==> src/rtl/wifi_rx_pkg.sv <==
// Shared defaults and width helpers for the WiFi RX word FIFO.
package wifi_rx_pkg;
  localparam int DATA_WIDTH_DEF = 32;
  localparam int DEPTH_DEF      = 8;
  localparam int LVL_W_DEF      = $clog2(DEPTH_DEF) + 1;

  // Pointer width for a power-of-two depth; level needs one bit more.
  function automatic int ptr_w(input int depth);
    return $clog2(depth);
  endfunction
endpackage

==> src/rtl/wifi_rx_fifo_if.sv <==
// Deserializer/bus-side bundle of the RX FIFO: write strobe, read port, control and status.
interface wifi_rx_fifo_if #(
  parameter int DATA_WIDTH = 32,
  parameter int DEPTH      = 8
);
  logic                    wr_valid;
  logic [DATA_WIDTH-1:0]   wr_data;
  logic                    rd_en;
  logic                    flush;
  logic [$clog2(DEPTH):0]  thresh;
  logic                    en_irq;
  logic                    clear_irq;
  logic [DATA_WIDTH-1:0]   rd_data;
  logic                    rd_valid;
  logic [$clog2(DEPTH):0]  level;
  logic                    empty;
  logic                    full;
  logic                    overflow;
  logic                    irq;

  modport master (
    output wr_valid, wr_data, rd_en, flush, thresh, en_irq, clear_irq,
    input  rd_data, rd_valid, level, empty, full, overflow, irq
  );

  modport slave (
    input  wr_valid, wr_data, rd_en, flush, thresh, en_irq, clear_irq,
    output rd_data, rd_valid, level, empty, full, overflow, irq
  );
endinterface

==> src/rtl/wifi_rx_fifo_mem.sv <==
// Simple dual-port storage: synchronous write, registered read. Array itself is never cleared.
module wifi_rx_fifo_mem #(
  parameter int DATA_WIDTH = 32,
  parameter int DEPTH      = 8,
  parameter int AW         = $clog2(DEPTH)
) (
  input  logic                  clk,
  input  logic                  reset,
  input  logic                  we,
  input  logic [AW-1:0]         waddr,
  input  logic [DATA_WIDTH-1:0] wdata,
  input  logic                  re,
  input  logic [AW-1:0]         raddr,
  output logic [DATA_WIDTH-1:0] rdata
);
  logic [DATA_WIDTH-1:0] ram [DEPTH];

  always_ff @(posedge clk) begin
    if (we) ram[waddr] <= wdata;
  end

  // A read and write to the same slot (full with concurrent read/write) returns the old word.
  always_ff @(posedge clk) begin
    if (reset)   rdata <= '0;
    else if (re) rdata <= ram[raddr];
  end
endmodule

==> src/rtl/wifi_rx_fifo.sv <==
// RX word FIFO between deserializer and bus: pointers, level, overflow and threshold interrupt.
module wifi_rx_fifo
  import wifi_rx_pkg::*;
#(
  parameter int DATA_WIDTH = DATA_WIDTH_DEF,
  parameter int DEPTH      = DEPTH_DEF
) (
  input  logic           clk,
  input  logic           reset,
  wifi_rx_fifo_if.slave  bus
);
  localparam int PTR_W = ptr_w(DEPTH);
  localparam int LVL_W = PTR_W + 1;

  logic [PTR_W-1:0] wr_ptr, rd_ptr;
  logic [LVL_W-1:0] level;
  logic             empty, full;
  logic             do_rd, do_wr, drop;
  logic             overflow, irq, rd_vld;
  logic             irq_cond;

  assign empty = (level == '0);
  assign full  = (level == LVL_W'(DEPTH));

  // Flush overrides everything; a write into a full FIFO only lands when a read frees a slot.
  assign do_rd = bus.rd_en && !empty && !bus.flush;
  assign do_wr = bus.wr_valid && (!full || do_rd) && !bus.flush;
  assign drop  = bus.wr_valid && full && !do_rd && !bus.flush;

  assign irq_cond = bus.en_irq &&
                    (((bus.thresh != '0) && (level >= bus.thresh)) || overflow);

  always_ff @(posedge clk) begin
    if (reset || bus.flush) begin
      wr_ptr <= '0;
      rd_ptr <= '0;
      level  <= '0;
      rd_vld <= 1'b0;
    end else begin
      if (do_wr) wr_ptr <= wr_ptr + PTR_W'(1);
      if (do_rd) rd_ptr <= rd_ptr + PTR_W'(1);
      rd_vld <= do_rd;
      case ({do_wr, do_rd})
        2'b10:   level <= level + LVL_W'(1);
        2'b01:   level <= level - LVL_W'(1);
        default: level <= level;
      endcase
    end
  end

  always_ff @(posedge clk) begin
    if (reset || bus.flush)  overflow <= 1'b0;
    else if (drop)           overflow <= 1'b1;
    else if (bus.clear_irq)  overflow <= 1'b0;
  end

  // Clear wins for one cycle; a persisting condition re-arms on the following edge.
  always_ff @(posedge clk) begin
    if (reset || bus.flush)  irq <= 1'b0;
    else if (bus.clear_irq)  irq <= 1'b0;
    else if (irq_cond)       irq <= 1'b1;
  end

  wifi_rx_fifo_mem #(
    .DATA_WIDTH (DATA_WIDTH),
    .DEPTH      (DEPTH),
    .AW         (PTR_W)
  ) u_mem (
    .clk   (clk),
    .reset (reset),
    .we    (do_wr),
    .waddr (wr_ptr),
    .wdata (bus.wr_data),
    .re    (do_rd),
    .raddr (rd_ptr),
    .rdata (bus.rd_data)
  );

  assign bus.rd_valid = rd_vld;
  assign bus.level    = level;
  assign bus.empty    = empty;
  assign bus.full     = full;
  assign bus.overflow = overflow;
  assign bus.irq      = irq;
endmodule

==> src/flat_wrapper.sv <==
// flat-port wrapper written by rule: the top's interface ports become plain ports
module wifi_rx_fifo_flat import wifi_rx_pkg::*;
#(
  parameter int DATA_WIDTH = DATA_WIDTH_DEF,
  parameter int DEPTH      = DEPTH_DEF
)
  (clk, reset, bus_wr_valid, bus_wr_data, bus_rd_en, bus_flush, bus_thresh, bus_en_irq, bus_clear_irq, bus_rd_data, bus_rd_valid, bus_level, bus_empty, bus_full, bus_overflow, bus_irq);
  wifi_rx_fifo_if #(.DATA_WIDTH(DATA_WIDTH), .DEPTH(DEPTH)) bus_i ();
  input  logic clk;
  input  logic reset;
  input wire logic [$bits(bus_i.wr_valid)-1:0] bus_wr_valid;
  input wire logic [$bits(bus_i.wr_data)-1:0] bus_wr_data;
  input wire logic [$bits(bus_i.rd_en)-1:0] bus_rd_en;
  input wire logic [$bits(bus_i.flush)-1:0] bus_flush;
  input wire logic [$bits(bus_i.thresh)-1:0] bus_thresh;
  input wire logic [$bits(bus_i.en_irq)-1:0] bus_en_irq;
  input wire logic [$bits(bus_i.clear_irq)-1:0] bus_clear_irq;
  output wire logic [$bits(bus_i.rd_data)-1:0] bus_rd_data;
  output wire logic [$bits(bus_i.rd_valid)-1:0] bus_rd_valid;
  output wire logic [$bits(bus_i.level)-1:0] bus_level;
  output wire logic [$bits(bus_i.empty)-1:0] bus_empty;
  output wire logic [$bits(bus_i.full)-1:0] bus_full;
  output wire logic [$bits(bus_i.overflow)-1:0] bus_overflow;
  output wire logic [$bits(bus_i.irq)-1:0] bus_irq;
  assign bus_i.wr_valid = bus_wr_valid;
  assign bus_i.wr_data = bus_wr_data;
  assign bus_i.rd_en = bus_rd_en;
  assign bus_i.flush = bus_flush;
  assign bus_i.thresh = bus_thresh;
  assign bus_i.en_irq = bus_en_irq;
  assign bus_i.clear_irq = bus_clear_irq;
  assign bus_rd_data = bus_i.rd_data;
  assign bus_rd_valid = bus_i.rd_valid;
  assign bus_level = bus_i.level;
  assign bus_empty = bus_i.empty;
  assign bus_full = bus_i.full;
  assign bus_overflow = bus_i.overflow;
  assign bus_irq = bus_i.irq;
  wifi_rx_fifo #(.DATA_WIDTH(DATA_WIDTH), .DEPTH(DEPTH)) u_core (.clk(clk), .reset(reset), .bus(bus_i));
endmodule
==> config.mk <==
export PLATFORM = ihp-sg13g2
export DESIGN_NAME = wifi_rx_fifo_flat
export DESIGN_NICKNAME = d
export VERILOG_FILES = /design/src/rtl/wifi_rx_pkg.sv /design/src/rtl/wifi_rx_fifo_if.sv /design/src/rtl/wifi_rx_fifo_mem.sv /design/src/rtl/wifi_rx_fifo.sv /design/src/flat_wrapper.sv
export SDC_FILE = /design/constraint.sdc
export NUM_CORES = 1
export LEC_CHECK = 0
export BUFFER_PORTS_ARGS = -buffer_cell sg13g2_buf_2
export CORE_MARGIN = 30
export CORE_UTILIZATION = 30
export DETAILED_ROUTE_END_ITERATION = 7
export GPL_TIMING_DRIVEN = 0
export HOLD_SLACK_MARGIN = 0.15
export PLACE_DENSITY_LB_ADDON = 0.12
export SYNTH_ARGS = -nofsm -noshare
export SYNTH_HDL_FRONTEND = slang
export SYNTH_HIERARCHICAL = 1
export SYNTH_SLANG_ARGS = --single-unit
==> constraint.sdc <==
create_clock -name clk -period 2.6 [get_ports clk]
set_input_delay 0.39 -clock clk [delete_from_list [all_inputs] [get_ports clk]]
set_output_delay 0.39 -clock clk [all_outputs]
set_load 0.005 [all_outputs]
* Yosys cells after proc, flatten, opt, wreduce, memory -nomap -nowiden
Memory sizes are Yosys's and may differ from the RTL's. A register that Yosys moved wholly into a read port is not among the register bits.
Cells that the tools add are included.
Widths: inputs -> output; s select.
** Word-level totals
- Register bits :: 13
- Memory bits (writable) :: 256
- Input bits :: 43
- Output and inout port bits :: 41
- Logic and storage cells :: 41
- Memories kept :: 1
** Cells by class
- Add/sub/neg operators :: 4
- Order comparisons :: 1
- Eq/ne operators :: 3
- Muxes and demuxes :: 5
- Reduce and logical (&&, ||, !) cells :: 21
** Memory list
- u_core.u_mem.ram :: depth 8, bits a word 32, rd ports 1, clocked after Yosys merged registers in 1, wr ports 1, RTL line wifi_rx_fifo_mem.sv:16 : logic [DATA_WIDTH-1:0] ram [DEPTH];
** Operators by type and width (count)
- $logic_and 1x1->1 :: 9
- $pmux 4 s2 :: 1
- $add 3x1->3 const B :: 2
- $add 4x1->4 const B :: 1
- $eq 4x4->1 const B :: 1
- $ge 4x4->1 :: 1
- $logic_not 1->1 :: 4
- $logic_not 4->1 :: 1
- $mux 1 :: 4
- $reduce_bool 2->1 :: 2
- $reduce_bool 4->1 :: 1
- $sub 4x1->4 const B :: 1
- $logic_or 1x1->1 :: 3
- $eq 2x1->1 const B :: 1
- $eq 2x2->1 const B :: 1
- $reduce_or 2->1 :: 1

* Longest topological paths before layout
- Word-level depth :: 9
- Mapped depth :: 9

* Hierarchy
Netlist, hierarchy kept.
** By module, submodules not included
- wifi_rx_fifo_mem :: times used 1, cells each 1018, area each 24864.5 sq um, sequential area each 14108.8 sq um
- wifi_rx_fifo :: times used 1, cells each 88, area each 1404.3 sq um, sequential area each 636.9 sq um

* Least setup slack after synthesis
No wires, ideal clock.
- Path type :: input port to flip-flop
- Start :: in bus_wr_valid
- End :: mem u_core.u_mem.ram[3][10]
- Arrival :: 1224 ps
- Required time :: 2478 ps
- Slack :: 1254 ps
- Stages :: 7
- Path buffers :: 1
- Path through :: inv_1 -> nor2_1 -> and2_1 -> nand2_1 -> nor2_2 -> buf_8 -> mux2_1
** On the way
- Cells in the longest elaborated chain, start to end :: 4
** RTL lines
- from (decl) :: RTL line flat_wrapper.sv:11 : input wire logic [$bits(bus_i.wr_valid)-1:0] bus_wr_valid;
- $logic_and 1x1->1 (2 in a row) :: RTL line wifi_rx_fifo.sv:27 : assign do_wr = bus.wr_valid && (!full || do_rd) && !bus.flush;
- via u_core.do_wr :: RTL line wifi_rx_fifo.sv:18 : logic do_rd, do_wr, drop;
- $mux 1 :: RTL line wifi_rx_fifo_mem.sv:19 : if (we) ram[waddr] <= wdata;
- $mux 1 (not written as such) :: RTL line wifi_rx_fifo_mem.sv:19
- to (decl) :: RTL line wifi_rx_fifo_mem.sv:16
The timed path passes the listed nets, and every way through them passes these cells.

* Final worst setup path
- Start :: reg u_core.level[1], in the netlist u_core/bus.level[1]
- End :: reg u_core.u_mem.rdata[1] (read register of u_core.u_mem.ram)
** On the way
- Cells in the longest elaborated chain, start to end :: 4
** RTL lines
- from (decl) :: RTL line wifi_rx_fifo.sv:16 : logic [LVL_W-1:0] level;
- from (signal assigned) :: RTL line wifi_rx_fifo.sv:44 : 2'b10: level <= level + LVL_W'(1);
- from (signal assigned) :: RTL line wifi_rx_fifo.sv:45 : 2'b01: level <= level - LVL_W'(1);
- from (signal assigned) :: RTL line wifi_rx_fifo.sv:46 : default: level <= level;
- $logic_not 4->1 :: RTL line wifi_rx_fifo.sv:22 : assign empty = (level == '0);
- $logic_not 1->1 :: RTL line wifi_rx_fifo.sv:26 : assign do_rd = bus.rd_en && !empty && !bus.flush;
- $logic_and 1x1->1 (2 in a row) :: RTL line wifi_rx_fifo.sv:26
- via u_core.do_rd :: RTL line wifi_rx_fifo.sv:18
- to (decl) :: RTL line wifi_rx_fifo_mem.sv:14 : output logic [DATA_WIDTH-1:0] rdata
The timed path passes the listed nets, and every way through them passes these cells.
A chain may end at the register's enable or synchronous reset.

==> flow_summary.ini <==
[clocking]
clockBufferDepth = 3
holdBufCountCts = 0
cts_setup_buffers = 0
clk_pin_slew_ns = 0.03
numCtsBuffers = 47
root_buffer = buf_16
clock-sinks = 301
cts_tree = built
clk_latency_ns = 0.27
htreeDepth = 3
cts_resized = 0

[yosys]
yosysSeqAreaShare_pct = 56.1
netlist_area_sq_um = 26300
syn_inst = 1106
yosysWarningCount = 5
synth_seq_cells = 301
syn_area_per_cell_sq_um = 23.8
synth.distinct_cells = 33

[final_layout]
layout_common_cells = 301 x dfrbpq_1, 301 x tiehi, 192 x mux2_1
finalInstanceArea_sq_um = 31700
seqCellArea_sq_um = 14700
multiInputGateArea_sq_um = 9730
num_antenna_cells = 0
drive_gt1_share_pct = 15.4
area.growth.synth_to_final_pct = 20.5
fillers = 5395
fin_util_pct = 36.4
final_nets = 1619

[detailed_routing]
remaining_drc_errors = 0
viasPerCell = 5.67
drt_iter0_drc = 269
wl_per_cell_microns = 37.9
wl_microns = 59800
firstDrtPassIters = 4
drtAntennaViolNets = 0
vias = 8944

[pwr]
power_density_nw_per_um2 = 364
power.switching_w = 0.00181
ir_drop_v = 0.00503
switching_share_pct = 15.7
p_clk_share_pct = 36.6
seqPwrFrac_pct = 58.4
p_leak_nw = 3660
p_int_w = 0.00972
power_frac_comb_pct = 5.0

[setup_path]
crit_required_ns = 2.74
crit_arrival_ns = 2.15
worst-path-max-fanout = 8
crit_type = reg2reg
cp-end-kind = flip-flop
critPathLaunchType = flip-flop

[placement]
portBuffers = 51
routabilityCongestion = 0.494
placed_cell_area_sq_um = 29400
hpwl_microns = 45200

[timing]
rsz0062_at_grt = no
fin_skew_ns = 0.00758
worst_slew_pin_slew_ns = 0.501
finalCritPeriodShare_pct = 77.3
relSlewSlack_pct = 80.0
fanout_violations = 0
setup_viol = 0
slew_viol_final = 0
tns_ns = 0
layout_min_cycle_time_ns = 2.01
hold_viol_final = 0
max_freq_mhz = 498

[run_status]
status = finished clean

[die]
die-height_microns = 356
core_sq_um = 87000
nWellTaps = 0
rows = 78
die-area_sq_um = 127000
fp.dieW_microns = 356
start_util_pct = 30.2
ios = 84

[grt]
antenna_found_initial = 0
grt_remaining_overflow = 0
first_global_vias = 10200
grt_pass1_wl_microns = 85300
track_usage_pct = 6.17
grt_start_max_net_pins = 9

[job]
maxCapViolations = 0

[hold_path]
hp-class = in2reg
## sequential cells by signal (all words and copies together), names as in the netlist
name / flops
u_core/bus.irq: 1
u_core/bus.level: 4
u_core/bus.overflow: 1
u_core/bus.rd_valid: 1
u_core/rd_ptr: 3
u_core/u_mem/ram: 256
u_core/u_mem/rdata: 32
u_core/wr_ptr: 3
## cells in the mapped netlist
library cell / instances / area [sq um]
or3_1: 3 / 38.1
mux2_1: 192 / 3480
nor3_2: 2 / 32.7
nor4_1: 2 / 21.8
nor4_2: 1 / 21.8
or4_1: 1 / 14.5
dfrbpq_1: 301 / 14700
buf_4: 7 / 102
mux4_1: 32 / 1220
nand2_1: 5 / 36.3
xnor2_1: 2 / 29.0
xor2_1: 5 / 72.6
o21ai_1: 167 / 1520
nand2b_1: 137 / 1240
nor2_1: 12 / 87.1
nand3_1: 5 / 45.4
mux2_2: 65 / 1300
nand2b_2: 2 / 29.0
a221oi_1: 1 / 14.5
nor2_2: 5 / 54.4
nor3_1: 4 / 36.3
buf_1: 42 / 305
tiehi: 2 / 14.5
a21oi_2: 1 / 14.5
and2_1: 2 / 18.1
inv_1: 5 / 27.2
nor2b_1: 1 / 9.07
buf_2: 6 / 54.4
nand4_1: 2 / 21.8
buf_16: 2 / 90.7
a21oi_1: 38 / 345
buf_8: 51 / 1200
or2_1: 3 / 27.2
## area by class of cell
| cell class | count | share of cell area [%] |
|---|---|---|
| multi-input combinational | 690 | 30.7 |
| inverter | 5 | 0.0860 |
| buffer | 108 | 5.54 |
| sequential | 301 | 46.6 |
| clock buffer | 50 | 7.09 |
| tie | 301 | 6.90 |
| timing repair buffer | 122 | 3.09 |
## stage by stage
stage	worst slack (ns)	hold WS (ns)	std cells	power, W
after CTS	0.518	0.175	1577	0.0116
after floorplan	1.25	0.295	1405	0.00719
after global routing	0.344	0.180	1577	0.0119
after global placement	0.710	0.306	1456	0.00734
final	0.590	0.245	1577	0.0115
after detailed placement	0.352	0.307	1527	0.00736
## path summary, 6_finish.rpt
kind                       start                     to  slack [ns]  depth (start not counted)
max          u_core/bus.level[1]  u_core/u_mem/rdata[1]        0.59                          9
min                bus_clear_irq         u_core/bus.irq        0.24                          2
max reg2reg  u_core/bus.level[1]  u_core/u_mem/rdata[1]        0.59                          9
min reg2reg  u_core/bus.level[1]    u_core/bus.level[1]        0.31                          2
## critical path: stages (launching register included)
cell and delay [ns]:
dfrbpq_1 0.18, buf_1 0.14, nor4_2 0.29, nor2_1 0.18, buf_2 0.18, buf_1 0.26, buf_1 0.17, buf_1 0.25
o21ai_1 0.17, a21oi_1 0.05
## power groups by stage
stage	registers (W)	logic (W)	clock network, W
2_1_floorplan	0.00676	0.000435	0
3_3_place_gp	0.00678	0.000561	0
3_5_place_dp	0.00678	0.000572	0
4_1_cts	0.00673	0.000578	0.00429
5_1_grt	0.00675	0.000640	0.00446
6_report	0.00673	0.000574	0.00422
## cells by family (layout without fill, tap and decap cells)
| group | count (synthesis) | in the layout | synth area share [%] |
|---|---|---|---|
| flops | 301 | 301 | 56.1 |
| mux | 289 | 289 | 22.8 |
| compound gates | 207 | 207 | 7.19 |
| simple gates | 187 | 187 | 6.61 |
| buf+inv | 113 | 285 | 6.78 |
| xor+xnor | 7 | 7 | 0.387 |
| other cells | 2 | 301 | 0.0553 |
## routing by layer
layer / global-route usage [%] / up-vias / wire (microns)
Metal5: 0 / - / 0
Metal4: 0 / 0 / 254
Metal3: 11.5 / 30 / 30300
Metal2: 13.3 / 4093 / 29200
Metal1: - / 4821 / -
No activity file was read; power rests on OpenSTA's default activity.
